==> config.mk <==
export PLATFORM = ihp-sg13g2
export DESIGN_NAME = telemetry_frame_scheduler
export DESIGN_NICKNAME = d
export VERILOG_FILES = /design/src/rtl/frame_pkg.sv /design/src/rtl/frame_req_arbiter.sv /design/src/rtl/telemetry_frame_scheduler.sv
export SDC_FILE = /design/constraint.sdc
export NUM_CORES = 1
export LEC_CHECK = 0
export ABC_CLOCK_PERIOD_IN_PS = 2300
export BUFFER_PORTS_ARGS = -buffer_cell sg13g2_buf_2
export CAP_MARGIN = 0
export CORE_MARGIN = 20
export CORE_UTILIZATION = 50
export DETAILED_ROUTE_END_ITERATION = 16
export PLACE_DENSITY = 0.8
export SLEW_MARGIN = 20
export SYNTH_ARGS = -nofsm -noshare
export SYNTH_HDL_FRONTEND = slang
export SYNTH_SLANG_ARGS = --single-unit
==> constraint.sdc <==
create_clock -name clk -period 2.3 [get_ports clk]
set_clock_uncertainty 0.2 [all_clocks]
set_input_delay 0.23 -clock clk [delete_from_list [all_inputs] [get_ports clk]]
set_output_delay 0.23 -clock clk [all_outputs]
set_load 0.05 [all_outputs]
==> src/rtl/frame_pkg.sv <==
// Shared definitions for the telemetry frame scheduler: FSM encoding, frame
// byte positions, default header values and the 7-bit data mask.
package frame_pkg;

   typedef enum logic [1:0] {
      ST_IDLE,
      ST_LOAD,
      ST_SEND,
      ST_GAP
   } state_t;

   localparam logic [2:0] IDX_HDR  = 3'd0;
   localparam logic [2:0] IDX_ADC  = 3'd1;
   localparam logic [2:0] IDX_SEC  = 3'd2;
   localparam logic [2:0] IDX_MIN  = 3'd3;
   localparam logic [2:0] IDX_HR   = 3'd4;
   localparam logic [2:0] IDX_DAY  = 3'd5;
   localparam logic [2:0] IDX_MON  = 3'd6;
   localparam logic [2:0] IDX_CSUM = 3'd7;
   localparam int         FRAME_LEN = 8;

   localparam int         GAP_CYCLES_DEF = 16;
   localparam logic [7:0] HDR_NORM_DEF   = 8'hA5;
   localparam logic [7:0] HDR_ALARM_DEF  = 8'h5A;
   localparam logic [7:0] MASK_7BIT      = 8'h7F;

   function automatic logic [7:0] apply_mask(input logic [7:0] b, input logic seven_bit);
      return seven_bit ? (b & MASK_7BIT) : b;
   endfunction

endpackage

==> src/rtl/frame_req_arbiter.sv <==
// Pending-request flags with fixed alarm-over-sample priority and the sticky
// overrun flag for dropped sample requests.
module frame_req_arbiter
   import frame_pkg::*;
(
   input  logic clk,
   input  logic rst,
   input  logic i_sample_req,
   input  logic i_alarm_req,
   input  logic i_ovr_clr,
   input  logic i_grant_en,
   output logic o_req_any,
   output logic o_grant_alarm,
   output logic o_overrun
);

   logic r_sample_pend;
   logic r_alarm_pend;
   logic r_overrun;

   logic w_sample_eff;
   logic w_alarm_eff;
   logic w_take_alarm;
   logic w_take_sample;
   logic w_ovr_evt;

   // A request in the same cycle counts immediately so IDLE leaves on that edge.
   assign w_sample_eff  = r_sample_pend | i_sample_req;
   assign w_alarm_eff   = r_alarm_pend | i_alarm_req;
   assign w_take_alarm  = i_grant_en & w_alarm_eff;
   assign w_take_sample = i_grant_en & ~w_alarm_eff & w_sample_eff;
   assign w_ovr_evt     = i_sample_req & r_sample_pend & ~w_take_sample;

   assign o_req_any     = w_sample_eff | w_alarm_eff;
   assign o_grant_alarm = w_alarm_eff;
   assign o_overrun     = r_overrun;

   // NOTE: sequential state uses non-blocking assignments so every register
   // samples the pre-edge values regardless of statement order.
   always_ff @(posedge clk or posedge rst) begin
      if (rst) begin
         r_sample_pend <= 1'b0;
         r_alarm_pend  <= 1'b0;
         r_overrun     <= 1'b0;
      end else begin
         if (w_take_alarm)
            r_alarm_pend <= 1'b0;
         else
            r_alarm_pend <= w_alarm_eff;

         // When both a stored and a new sample request meet a grant, one survives.
         if (w_take_sample)
            r_sample_pend <= r_sample_pend & i_sample_req;
         else
            r_sample_pend <= w_sample_eff;

         if (w_ovr_evt)
            r_overrun <= 1'b1;
         else if (i_ovr_clr)
            r_overrun <= 1'b0;
      end
   end

endmodule

==> src/rtl/telemetry_frame_scheduler.sv <==
// Builds 8-byte telemetry frames from an ADC/RTC snapshot and streams them to
// the UART serializer; owns the serializer line configuration.
module telemetry_frame_scheduler
   import frame_pkg::*;
#(
   parameter int         GAP_CYCLES = GAP_CYCLES_DEF,
   parameter logic [7:0] HDR_NORM   = HDR_NORM_DEF,
   parameter logic [7:0] HDR_ALARM  = HDR_ALARM_DEF
) (
   input  logic       clk,
   input  logic       rst,
   input  logic       sample_req,
   input  logic       alarm_req,
   input  logic [7:0] adc,
   input  logic [5:0] seconds,
   input  logic [5:0] minutes,
   input  logic [4:0] hours,
   input  logic [4:0] days,
   input  logic [3:0] months,
   input  logic [1:0] bd_rate_in,
   input  logic       dnum_in,
   input  logic       snum_in,
   input  logic [1:0] par_in,
   output logic [1:0] bd_rate,
   output logic       dnum,
   output logic       snum,
   output logic [1:0] par,
   output logic [7:0] tx_data,
   output logic       tx_valid,
   input  logic       tx_ready,
   output logic       busy,
   output logic       frame_done,
   output logic       overrun,
   input  logic       ovr_clr
);

   localparam int GW = $clog2(GAP_CYCLES + 1);

   state_t          r_state;
   state_t          w_next;
   logic            r_is_alarm;
   logic [7:0]      r_adc;
   logic [5:0]      r_sec;
   logic [5:0]      r_min;
   logic [4:0]      r_hr;
   logic [4:0]      r_day;
   logic [3:0]      r_mon;
   logic [1:0]      r_bd_rate;
   logic            r_dnum;
   logic            r_snum;
   logic [1:0]      r_par;
   logic [2:0]      r_idx;
   logic [GW-1:0]   r_gap_cnt;
   logic [7:0]      r_tx_data;
   logic            r_tx_valid;
   logic            r_frame_done;

   logic            w_req_any;
   logic            w_grant_alarm;
   logic            w_accept;
   logic [2:0]      w_idx_next;
   logic [7:0]      w_csum;
   logic [7:0]      w_next_byte;

   frame_req_arbiter u_arb (
      .clk          (clk),
      .rst          (rst),
      .i_sample_req (sample_req),
      .i_alarm_req  (alarm_req),
      .i_ovr_clr    (ovr_clr),
      .i_grant_en   (r_state == ST_IDLE),
      .o_req_any    (w_req_any),
      .o_grant_alarm(w_grant_alarm),
      .o_overrun    (overrun)
   );

   assign w_accept   = r_tx_valid & tx_ready;
   assign w_idx_next = r_idx + 3'd1;

   // Masking commutes with XOR, so the raw checksum is masked like any other byte.
   assign w_csum = r_adc ^ {2'b00, r_sec} ^ {2'b00, r_min} ^ {3'b000, r_hr}
                 ^ {3'b000, r_day} ^ {4'b0000, r_mon};

   always_comb begin
      w_next_byte = w_csum;
      case (w_idx_next)
         IDX_ADC: w_next_byte = r_adc;
         IDX_SEC: w_next_byte = {2'b00, r_sec};
         IDX_MIN: w_next_byte = {2'b00, r_min};
         IDX_HR:  w_next_byte = {3'b000, r_hr};
         IDX_DAY: w_next_byte = {3'b000, r_day};
         IDX_MON: w_next_byte = {4'b0000, r_mon};
         default: w_next_byte = w_csum;
      endcase
   end

   always_ff @(posedge clk or posedge rst) begin
      if (rst)
         r_state <= ST_IDLE;
      else
         r_state <= w_next;
   end

   // NOTE: the default assignment first keeps every path driven, so no latch.
   always_comb begin
      w_next = r_state;
      case (r_state)
         ST_IDLE: if (w_req_any) w_next = ST_LOAD;
         ST_LOAD: w_next = ST_SEND;
         ST_SEND: if (w_accept && r_idx == IDX_CSUM) w_next = ST_GAP;
         ST_GAP:  if (r_gap_cnt == GW'(GAP_CYCLES - 1)) w_next = ST_IDLE;
         default: w_next = ST_IDLE;
      endcase
   end

   always_ff @(posedge clk or posedge rst) begin
      if (rst) begin
         r_is_alarm   <= 1'b0;
         r_adc        <= '0;
         r_sec        <= '0;
         r_min        <= '0;
         r_hr         <= '0;
         r_day        <= '0;
         r_mon        <= '0;
         r_bd_rate    <= '0;
         r_dnum       <= 1'b0;
         r_snum       <= 1'b0;
         r_par        <= '0;
         r_idx        <= IDX_HDR;
         r_gap_cnt    <= '0;
         r_tx_data    <= '0;
         r_tx_valid   <= 1'b0;
         r_frame_done <= 1'b0;
      end else begin
         r_frame_done <= 1'b0;
         case (r_state)
            ST_IDLE: if (w_req_any) r_is_alarm <= w_grant_alarm;
            ST_LOAD: begin
               r_adc      <= adc;
               r_sec      <= seconds;
               r_min      <= minutes;
               r_hr       <= hours;
               r_day      <= days;
               r_mon      <= months;
               r_bd_rate  <= bd_rate_in;
               r_dnum     <= dnum_in;
               r_snum     <= snum_in;
               r_par      <= par_in;
               r_idx      <= IDX_HDR;
               r_tx_data  <= apply_mask(r_is_alarm ? HDR_ALARM : HDR_NORM, dnum_in);
               r_tx_valid <= 1'b1;
            end
            ST_SEND: if (w_accept) begin
               if (r_idx == IDX_CSUM) begin
                  r_tx_valid   <= 1'b0;
                  r_frame_done <= 1'b1;
                  r_gap_cnt    <= '0;
               end else begin
                  r_idx     <= w_idx_next;
                  r_tx_data <= apply_mask(w_next_byte, r_dnum);
               end
            end
            ST_GAP:  r_gap_cnt <= r_gap_cnt + 1'b1;
            default: ;
         endcase
      end
   end

   assign bd_rate    = r_bd_rate;
   assign dnum       = r_dnum;
   assign snum       = r_snum;
   assign par        = r_par;
   assign tx_data    = r_tx_data;
   assign tx_valid   = r_tx_valid;
   assign frame_done = r_frame_done;
   assign busy       = (r_state != ST_IDLE);

endmodule

== Yosys cells after proc, flatten, opt, wreduce, memory -nomap -nowiden ==
Index checks and enable logic that the tools add are counted.

* Add/subtract/negate cells: 2
* Eq/ne operators: 17
* Multiplexer cells: 27
* Bitwise logic cells: 16
* Reduce and logical (&&, ||, !) cells: 11

{| class="wikitable"
|+ Operator list
! cell !! count
|-
| $pmux 8 s6 || 1
|-
| $mux 8 || 5
|-
| $pmux 8 s2 || 1
|-
| $xor 8x5->8 || 2
|-
| $xor 8x6->8 || 2
|-
| $eq 3x3->1 const B || 4
|-
| $ne 2x2->1 const B || 6
|-
| $reduce_and 3->1 || 4
|-
| $mux 5 || 2
|-
| $pmux 5 s2 || 1
|-
| $mux 1 || 9
|-
| $pmux 2 s4 || 1
|-
| $reduce_bool 2->1 || 4
|-
| $xor 8x4->8 || 1
|-
| $and 1x1->1 || 6
|-
| $eq 3x2->1 const B || 2
|-
| $mux 2 || 3
|-
| $mux 3 || 2
|-
| $pmux 3 s2 || 1
|-
| $add 5x1->5 const B || 1
|-
| $eq 5x4->1 const B || 1
|-
| $eq 2x2->1 const B || 2
|-
| $add 3x1->3 const B || 1
|-
| $eq 3x1->1 const B || 1
|-
| other kinds (7) || 10
|}

* Register bits after elaboration: 64
* Input port bits: 46
* Output and inout port bits: 18
* Word-level logic and storage cells: 93

== Longest topological paths before layout ==
Gate-level depths: netlist (run 1).

* Word-level depth: 10
* Mapped depth: 7
* Mapped depth without buffers: 5

== Hierarchy ==
A second synthesis (run 1) with hierarchy kept.

* Cells, all modules: 279
* Area, all modules: 5753.5 sq um

{| class="wikitable"
|+ By module, submodules not included
! module !! times used !! cells each !! area each (sq um) !! sequential area each (sq um)
|-
| telemetry_frame_scheduler || 1 || 265 || 5506.7 || 2988.3
|-
| frame_req_arbiter || 1 || 14 || 246.8 || 147.0
|}

== Least setup slack after synthesis (run 1) ==
Ideal clock, no wire load.

* Path kind: reg-to-reg
* Start: register r_state[1]
* End: register u_arb.r_sample_pend
* Library setup time: 0.126 ns
* Arrival: 0.886 ns
* Data required time: 1.974 ns
* Path slack: 1.087 ns
* Cell stages (with the launch flop): 6
* Buffers on the path: 1
* Period minus slack after synthesis: 1.213 ns
* Path through: dfrbpq_1 > buf_8 > inv_2 > nand2_1 > o21ai_1 > a21oi_1

* Word-level cells in the longest chain between the ends: 4

{| class="wikitable"
|+ RTL lines
! what !! RTL line !! source
|-
| start: declaration || telemetry_frame_scheduler.sv:39 || <nowiki>state_t r_state;</nowiki>
|-
| start signal: assignment || telemetry_frame_scheduler.sv:101 || <nowiki>r_state <= w_next;</nowiki>
|-
| $logic_not 2->1 || telemetry_frame_scheduler.sv:71 || <nowiki>.i_grant_en (r_state == ST_IDLE),</nowiki>
|-
| $and 1x1->1 (2 in a row) || frame_req_arbiter.sv:31 || <nowiki>assign w_take_sample = i_grant_en & ~w_alarm_eff & w_sample_eff;</nowiki>
|-
| $mux 1 || frame_req_arbiter.sv:52 || <nowiki>if (w_take_sample)</nowiki>
|-
| end signal: assignment || frame_req_arbiter.sv:53 || <nowiki>r_sample_pend <= r_sample_pend & i_sample_req;</nowiki>
|-
| end signal: assignment || frame_req_arbiter.sv:55 || <nowiki>r_sample_pend <= w_sample_eff;</nowiki>
|-
| end: declaration || frame_req_arbiter.sv:17 || <nowiki>logic r_sample_pend;</nowiki>
|}

Every way passes these cells.
A chain may end at the register's enable or synchronous reset.

== Worst setup path after layout (run 1) ==
* Start: register r_state[0]
* End: register r_sec[3]

* Word-level cells in the longest chain between the ends: 1

{| class="wikitable"
|+ RTL lines
! what !! RTL line !! source
|-
| $eq 2x1->1 || telemetry_frame_scheduler.sv:136 || <nowiki>case (r_state)</nowiki>
|-
| end signal: assignment || telemetry_frame_scheduler.sv:140 || <nowiki>r_sec <= seconds;</nowiki>
|-
| end: declaration || telemetry_frame_scheduler.sv:43 || <nowiki>logic [5:0] r_sec;</nowiki>
|}

Every way passes these cells.

==> results of run 1 <==
[metal layers]
layer   track usage  share of wire  vias up  wire length [um]
Metal4      0.00596          0.064        0               734
Metal1            -              -     1303                 -
Metal5            0              0        -                 0
Metal3        0.104           0.40       65              4560
Metal2        0.197           0.54     1110              6130
[cell type report]
class                   instances  area [um^2]  area share
clock buffers                  17          392      0.0521
multi-input cells             184         2380       0.316
flip-flops and latches         64         3140       0.417
inverters                      19          107      0.0142
repair buffers                135         1520       0.201
[worst min-delay path, stage by stage]
cell and delay [ns]:
buf_2 0.06, nand2_1 0.07, nor3_2 0.06, a22oi_1 0.07
inv_1 0.03
[how the worst min path moves through the flow]
stage / cells past startpoint / endpoint
after detailed placement: 2 / tx_data[0]
final: 5 / r_idx[2]
after global routing: 5 / r_idx[2]
after CTS: 5 / r_idx[1]
after floorplan: 2 / tx_data[7]
after global placement: 2 / tx_data[4]
[cells in the mapped netlist (all sizes together)]
master,instances,share of area
and2,1,0.0015
xor2,4,0.0098
or2,2,0.0034
nor2b,5,0.0089
and4,1,0.0028
a21oi,15,0.023
nand3b,1,0.0022
nand2,18,0.022
nor3,5,0.010
nor4,1,0.0018
nand3,3,0.0046
a22oi,7,0.013
mux2,50,0.15
o21ai,20,0.031
a21o,6,0.013
dfrbpq,64,0.53
xnor2,21,0.052
nor2,11,0.014
nand2b,6,0.010
inv,19,0.018
buf,13,0.048
a221oi,5,0.012
mux4,2,0.013
[power groups by stage]
stage | Clock, mW | Combinational (mW) | Sequential [mW]
final | 0.821 | 1.03 | 1.98
after global placement | 0 | 0.943 | 1.98
after detailed placement | 0 | 0.966 | 1.99
after floorplan | 0 | 0.704 | 2.09
after CTS | 0.829 | 1.02 | 1.98
after global routing | 0.877 | 1.12 | 2.01
[sequential cells by signal, summed over array words and instances (netlist names), 3 cells and up]
signal / count
r_mon: 4
r_gap_cnt: 5
r_min: 6
r_idx: 3
r_sec: 6
r_day: 5
tx_data: 8
r_adc: 8
r_hr: 5
[per-stage QoR]
stage | power (mW) | setup slack, ns | utilization | instances | area (um^2)
2_1_floorplan | 2.80 | 0.541 | - | 280 | 5900
3_3_place_gp | 2.92 | 0.797 | 0.558 | 356 | 6380
3_5_place_dp | 2.96 | 0.767 | 0.558 | 356 | 6380
4_1_cts | 3.82 | 0.724 | 0.658 | 419 | 7520
5_1_grt | 4.01 | 0.645 | 0.658 | 419 | 7520
6_report | 3.84 | 0.740 | 0.658 | 419 | 7520
[logic make-up (layout without fill, tap and decap cells)]
kind of cell | count (synthesis) | after routing | synth area share
DFF | 64 | 64 | 0.532
buffers and inverters | 32 | 171 | 0.0658
xor gates and xnor gates | 25 | 25 | 0.0615
muxes | 52 | 52 | 0.167
and+or+nand+nor | 54 | 54 | 0.0818
AOI/OAI and AO/OA | 53 | 53 | 0.0919
[what timing repair did]
action | 4_1_cts | 5_1_grt
resized for setup | 0 | 0
hold buffers | 46 | 0
endpoints found under the hold margin | 49 | 0
==> results.ini, run 1 <==
[run_status]
status = finished with violations
violations = max-fanout violations

[setup_path]
r2r_slack_ns = 0.74
critical_path.top_delay_family = buffers and inverters
cp.depth = 5
end_kind = register
crit_required_ns = 2.30
cp-start-kind = register
critical_path_class = reg -> reg
worstPathCellList = inv_2 -> nor2_1 -> buf_2 -> buf_1 -> mux2_1
crit-reg2reg-capture = r_sec[3]
arrival_ns = 1.56
timing.rr.start = r_state[0]
cp_slowest_cell = nor2_1
timing.critical_path.buf_inv = 3
r2r_cells = 5
critPathMaxStageDelay_ns = 0.29
startpoint = r_state[0]
crit_path_max_fanout = 8
cp-endpoint = r_sec[3]

[pwr]
swShare = 0.261
p_switching_mw = 1.00
p_leak_nw = 308
ir_drop_mv = 5.10
p_comb_frac = 0.269
p_int_mw = 2.84
seq_power_share = 0.517
p_per_area_nw_per_um2 = 510
power_frac_clock = 0.214

[route]
ant_nets = 0
wl_um = 11400
wl_per_cell_um = 27.3
num_vias = 2478
drt_iter0_markers = 154
drc = 0
viasPerCell = 5.91
drt_pass1_iterations = 4

[clocking]
numCtsBuffers = 17
clockBufferDepth = 2
clk_pin_slew_ns = 0.03
cts.sinks = 64
cts_tree = done
clk_latency_ns = 0.33
cts_root_buffer = buf_4
ctsHtreeMaxLevel = 4
cts_setup_buffers = 0

[timing]
worst_pin_slew_ns = 0.352
holdWs_ns = 0.0419
fmax_ghz = 0.641
drv_fanout = 1
hold_viol = 0
rsz0062_at_grt = false
finalSetupTns_ns = 0
setup_violations = 0
slew_viol_final = 0
max_slew_margin = 0.860
fin_crit_ns = 1.56
finalCritPeriodShare = 0.678

[global_route]
grt_pass1_vias = 2687
grt_remaining_overflow = 0
grt_usage = 0.0736
antenna_found_initial = 0
grt_pass1_wl_um = 17700
grt_max_degree = 17

[placement]
place.gp.congestion = 0.500
dpl.hpwl_um = 7710
io_buffers = 63

[logic_synthesis]
syn_area_um2 = 5900
syn_nets = 326
ys_warn_count = 1
netlist_instances = 280
synthDistinctLibCells = 32
synth.avg_cell_area_um2 = 21.1
ys_seq_elements = 64
seq_area_frac_synth = 0.532

[floorplanning]
start_util = 0.516
die_x_um = 149
rows = 28
core_um2 = 11400
die_y_um = 149
io-pin-count = 64
dieArea_um2 = 22100
taps = 0

[layout]
fillCellCount = 528
nets = 467
n_antenna_cell = 0
syn2layout_area_growth_pct = 27.6
layout_common_cells = buf_2 (65), dfrbpq_1 (64), mux2_1 (48)
layout_commonest_cell = buf_2
drive_above_1_share = 0.224

[worst_hold_path]
hp-start = tx_ready
hp-class = in -> reg

[run]
maxCapViolCount = 0

Note: power is estimated with default switching activity, not from simulation.
==> inputs of run 2 (changes only) <==
--- a/config.mk
+++ b/config.mk
@@ -5,13 +5,13 @@
 export SDC_FILE = /design/constraint.sdc
 export NUM_CORES = 1
 export LEC_CHECK = 0
-export ABC_CLOCK_PERIOD_IN_PS = 2300
+export ABC_CLOCK_PERIOD_IN_PS = 1400
 export BUFFER_PORTS_ARGS = -buffer_cell sg13g2_buf_2
 export CAP_MARGIN = 0
 export CORE_MARGIN = 20
 export CORE_UTILIZATION = 50
 export DETAILED_ROUTE_END_ITERATION = 16
-export PLACE_DENSITY = 0.8
+export PLACE_DENSITY = 0.83
 export SLEW_MARGIN = 20
 export SYNTH_ARGS = -nofsm -noshare
 export SYNTH_HDL_FRONTEND = slang
==> constraint.sdc (replaced) <==
create_clock -name clk -period 1.4 [get_ports clk]
set_clock_uncertainty 0.2 [all_clocks]
set_input_delay 0.14 -clock clk [delete_from_list [all_inputs] [get_ports clk]]
set_output_delay 0.14 -clock clk [all_outputs]
set_load 0.05 [all_outputs]
==> results.ini, run 2 (synthesized netlist as in run 1, its figures left out) <==
[route]
num_vias = 2578  ; +4.0%
wl_per_cell_um = 25.6  ; -6.2%
drt_pass1_iterations = 4  ; unchanged
wl_um = 11000  ; -4.0%
viasPerCell = 6.01  ; +1.6%
drt_iter0_markers = 122  ; -21%
ant_nets = 0  ; unchanged
drc = 0  ; unchanged

[layout]
nets = 477  ; +2.1%
drive_above_1_share = 0.249  ; +0.0251
n_antenna_cell = 0  ; unchanged
utilization = 0.668  ; +0.0102
syn2layout_area_growth_pct = 29.5
fillCellCount = 503  ; -4.7%
layout_commonest_cell = buf_2
layout_common_cells = buf_2 (74), dfrbpq_1 (64), mux2_1 (48)

[floorplanning]
core_um2 = 11400  ; unchanged
taps = 0  ; unchanged
start_util = 0.516  ; unchanged
die_y_um = 149  ; unchanged
rows = 28  ; unchanged
dieArea_um2 = 22100  ; unchanged
die_x_um = 149  ; unchanged
io-pin-count = 64  ; unchanged

[clocking]
cts.sinks = 64  ; unchanged
ctsHtreeMaxLevel = 4  ; unchanged
cts_root_buffer = buf_4
clk_latency_ns = 0.34  ; about the same
numCtsBuffers = 17  ; unchanged
clockBufferDepth = 2  ; unchanged
clk_pin_slew_ns = 0.03  ; about the same
cts_tree = done

[run_status]
status = finished with violations
violations = max-fanout violations

[timing]
slew_viol_final = 0  ; unchanged
finalSetupTns_ns = 0  ; unchanged
finalCritPeriodShare = 0.954
drv_fanout = 1  ; unchanged
hold_viol = 0  ; unchanged
max_slew_margin = 0.921  ; +0.0616
fin_ws_ns = 0.0645  ; -0.675 ns
fmax_ghz = 0.749
fin_crit_ns = 1.34
setup_violations = 0  ; unchanged
worst_pin_slew_ns = 0.197  ; -0.154 ns

[setup_path]
crit_path_max_fanout = 6  ; -2
critical_path_class = reg -> out
arrival_ns = 1.00  ; -0.56 ns
cp-start-kind = register
end_kind = primary output
crit_required_ns = 1.06  ; -1.24 ns

[placement]
dpl.hpwl_um = 7990  ; +3.6%
io_buffers = 63  ; unchanged
dp_slack_ns = 0.0666  ; -0.701 ns
place.gp.congestion = 0.505  ; +0.98%

[global_route]
antenna_found_initial = 0  ; unchanged
grt_usage = 0.0697  ; -0.00395
grt_remaining_overflow = 0  ; unchanged
grt_pass1_wl_um = 16700  ; -5.6%
grt_max_degree = 17  ; unchanged
grt_pass1_vias = 2574  ; -4.2%

[run]
maxCapViolCount = 0  ; unchanged

[pwr]
p_leak_nw = 307  ; -0.19%
p_per_area_nw_per_um2 = 826  ; +62%
ir_drop_mv = 13.5  ; +160%

[worst_hold_path]
hp-class = reg -> reg

[run 2: layer usage]
| metal | wire (um) | GRT usage | part of all wire | vias up |
|---|---|---|---|---|
| Metal3 | 4460 | 0.0986 | 0.41 | 84 |
| Metal1 | - | - | - | 1329 |
| Metal4 | 398 | 0 | 0.036 | 0 |
| Metal5 | 0 | 0 | 0 | - |
| Metal2 | 6110 | 0.192 | 0.56 | 1165 |
[run 2: report_power, final]
part | switching [mW] | internal (mW)
logic | 0.905 | 0.810
clock network | 0.479 | 0.859
registers | 0.247 | 3.01
[run 2: layout make-up]
cell class                 instances  area (um^2)  share of cell area
multi-input combinational        184         2380               0.311
clock buffer                      17          392              0.0513
inverter                          19          109              0.0142
timing repair buffer             145         1630               0.213
sequential                        64         3140               0.410
[run 2: timing repair]
item / CTS / global route
gates resized for setup: 1 / 3
setup endpoints to repair: 1 / 5
setup buffers: 0 / 3
hold buffers: 46 / 0
pin swaps: 0 / 1
hold endpoints to repair: 56 / 0
[run 2: critical path: stages, from the launching register on]
cell and delay (ns):
dfrbpq_1 0.20, buf_2 0.12, inv_2 0.07, nand2_2 0.11, buf_2 0.17
[run 2: final timing paths]
path	from	end	slack, ns	cells past startpoint
max reg2reg	r_idx[2]	tx_data[3]	0.10	6
max in group asynchronous	rst	r_day[3]	0.35	5
min	tx_data[3]	tx_data[3]	0.09	2
min reg2reg	tx_data[3]	tx_data[3]	0.09	2
min in group asynchronous	rst	par[0]	0.23	3
max	r_state[1]	busy	0.06	4
[run 2: metrics by stage]
stage	hold slack (ns)	total power [mW]	cell area, um^2	std cells
6_report	0.0859	6.31	7640	429
5_1_grt	0.106	6.56	7640	429
4_1_cts	0.0907	6.31	7620	426
3_5_place_dp	0.0811	4.89	6470	363
3_3_place_gp	0.0756	4.82	6470	363
2_1_floorplan	0.0356	4.59	5900	280
==> inputs of run 3 (changes only) <==
--- a/config.mk
+++ b/config.mk
@@ -15,4 +15,5 @@
 export SLEW_MARGIN = 20
 export SYNTH_ARGS = -nofsm -noshare
 export SYNTH_HDL_FRONTEND = slang
+export SYNTH_HIERARCHICAL = 1
 export SYNTH_SLANG_ARGS = --single-unit
==> results.ini, run 3 <==
[setup_path]
startpoint = r_state[1]
arrival_ns = 1.32  ; +0.32 ns
r2r_cells = 5  ; -1
end_kind = register
cp-start-kind = register
crit_path_max_fanout = 7  ; +1
crit-reg2reg-capture = tx_data[1]
crit_required_ns = 1.40  ; +0.34 ns
timing.rr.start = r_state[1]
cp-endpoint = tx_data[1]
critical_path_class = reg -> reg
r2r_slack_ns = 0.08  ; -0.02 ns

[clocking]
cts_tree = done
cts_root_buffer = buf_4
numCtsBuffers = 17  ; unchanged
clk_latency_ns = 0.34  ; about the same
clk_pin_slew_ns = 0.03  ; about the same
clockBufferDepth = 2  ; unchanged
ctsHtreeMaxLevel = 4  ; unchanged
cts.sinks = 64  ; unchanged

[run_status]
status = finished with violations
violations = max-fanout violations

[floorplanning]
die_y_um = 147  ; -0.91%
dieArea_um2 = 21700  ; -1.8%
io-pin-count = 64  ; unchanged
die_x_um = 147  ; -0.91%
start_util = 0.527  ; +0.0106
core_um2 = 10900  ; -4.4%
rows = 27  ; -3.6%
taps = 0  ; unchanged

[logic_synthesis]
netlist_instances = 279  ; -0.36%
seq_area_frac_synth = 0.545  ; +0.0134
synth_top_cell_by_area = dfrbpq_1
synth_commonest_cells = dfrbpq_1 (64), mux2_1 (49), xnor2_1 (23)
ys_warn_count = 4  ; +3
syn_nets = 325  ; -0.31%
synthFlopType = dfrbpq_1
synthDistinctLibCells = 29  ; -9.4%
syn_area_um2 = 5750  ; -2.5%
netlist.area_leader.share = 0.545  ; +0.0134
synth_most_common_cell = dfrbpq_1
synth.avg_cell_area_um2 = 20.6  ; -2.1%
ys_seq_elements = 64  ; unchanged
synth.area.top_cells = dfrbpq_1 (54%), mux2_1 (15%), xnor2_1 (5.8%)

[timing]
slew_viol_final = 0  ; unchanged
hold_viol = 0  ; unchanged
finalCritPeriodShare = 0.940  ; -0.0138
drv_fanout = 1  ; unchanged
fin_ws_ns = 0.0838  ; +0.0193 ns
finalSetupTns_ns = 0  ; unchanged
rsz0062_at_grt = false
max_slew_margin = 0.912  ; -0.00976
worst_pin_slew_ns = 0.222  ; +0.0245 ns
setup_violations = 0  ; unchanged
fin_crit_ns = 1.32  ; -0.0193 ns
holdWs_ns = 0.0977  ; +0.0118 ns
fmax_ghz = 0.760  ; +1.5%

[worst_hold_path]
hp-class = reg -> reg
hp-start = tx_data[2]

[placement]
io_buffers = 63  ; unchanged
dpl.hpwl_um = 8160  ; +2.2%
place.gp.congestion = 0.510  ; +1.0%
post_dp_cell_area_um2 = 6460  ; about the same
dp_slack_ns = 0.0465  ; -0.0201 ns
dp.cells = 363  ; unchanged

[global_route]
grt_usage = 0.0717  ; +0.00208
grt_remaining_overflow = 0  ; unchanged
grt_pass1_wl_um = 17100  ; +2.5%
antenna_found_initial = 0  ; unchanged
grt_pass1_vias = 2657  ; +3.2%
grt_max_degree = 17  ; unchanged

[route]
drc = 0  ; unchanged
viasPerCell = 5.80  ; -3.4%
drt_iter0_markers = 148  ; +21%
ant_nets = 0  ; unchanged
wl_per_cell_um = 26.0  ; +1.6%
wl_um = 11200  ; +2.1%
drt_pass1_iterations = 4  ; unchanged
num_vias = 2501  ; -3.0%

[layout]
stdcell_count = 431  ; +0.47%
n_antenna_cell = 0  ; unchanged
layout_commonest_cell = buf_2
nets = 479  ; +0.42%
final_area_um2 = 7640  ; about the same
drive_above_1_share = 0.234  ; -0.0151
syn2layout_area_growth_pct = 32.8
layout_common_cells = buf_2 (76), dfrbpq_1 (63), mux2_1 (49)

[run]
maxCapViolCount = 0  ; unchanged

[pwr]
power_frac_clock = 0.163  ; -0.049
swShare = 0.277  ; +0.0188
seq_power_share = 0.494  ; -0.022
p_leak_nw = 273  ; -11%
p_per_area_nw_per_um2 = 1080  ; +31%
p_comb_frac = 0.343  ; +0.071
p_switching_mw = 2.29  ; +40%
p_int_mw = 5.96  ; +27%
ir_drop_mv = 15.0  ; +11%

run 3: power by group through the flow:
stage	combinational (mW)	clock [mW]	sequential (mW)
2_1_floorplan	1.86	0	4.27
3_3_place_gp	2.62	0	4.08
3_5_place_dp	2.69	0	4.10
4_1_cts	2.79	1.36	4.09
5_1_grt	3.06	1.43	4.16
6_report	2.83	1.34	4.07
run 3: logic make-up after synthesis:
group | after synthesis | share of synthesized area
compound gates | 46 | 0.0877
buf+inv | 27 | 0.0391
simple gates | 66 | 0.102
xor+xnor | 26 | 0.0656
flops | 64 | 0.545
mux | 50 | 0.161
run 3: repair_timing:
item	4_1_cts	5_1_grt
pin swaps	0	2
hold buffers	45	0
setup buffers	0	6
endpoints found under the setup margin	1	3
resized for setup	1	2
hold endpoints to repair	52	0
run 3: per-stage QoR:
| step | power [mW] | utilization |
|---|---|---|
| global placement | 6.70 | 0.592 |
| CTS | 8.23 | 0.695 |
| finish | 8.25 | 0.700 |
| global route | 8.65 | 0.700 |
| floorplan | 6.13 | - |
| detailed placement | 6.79 | 0.592 |
run 3: routing by layer:
| layer | GRT usage | wire length (um) | vias up |
|---|---|---|---|
| Metal5 | 0 | 0 | - |
| Metal4 | 0 | 235 | 0 |
| Metal3 | 0.110 | 4810 | 41 |
| Metal2 | 0.186 | 6150 | 1138 |
| Metal1 | - | - | 1322 |
run 3: worst min-delay path by stage:
stage,depth (start not counted),end
after floorplan,2,u_arb/o_overrun
after global placement,2,tx_data[2]
after detailed placement,2,tx_data[5]
after CTS,2,tx_data[5]
after global routing,2,tx_data[5]
final,2,tx_data[2]
run 3: layout make-up:
| class | instances | area (um^2) |
|---|---|---|
| Fill cell | 477 | 3280 |
| Sequential cell | 64 | 3140 |
| Multi-Input combinational cell | 188 | 2400 |
| Timing Repair Buffer | 149 | 1640 |
| Clock buffer | 17 | 392 |
| Inverter | 13 | 72.6 |
run 3: worst max-delay path, cell delays in order, from the launching register on:
cell,delay [ns]
dfrbpq_1,0.25
nand2b_2,0.13
nor3_1,0.17
nor2_1,0.14
nor4_1,0.20
a221oi_1,0.11
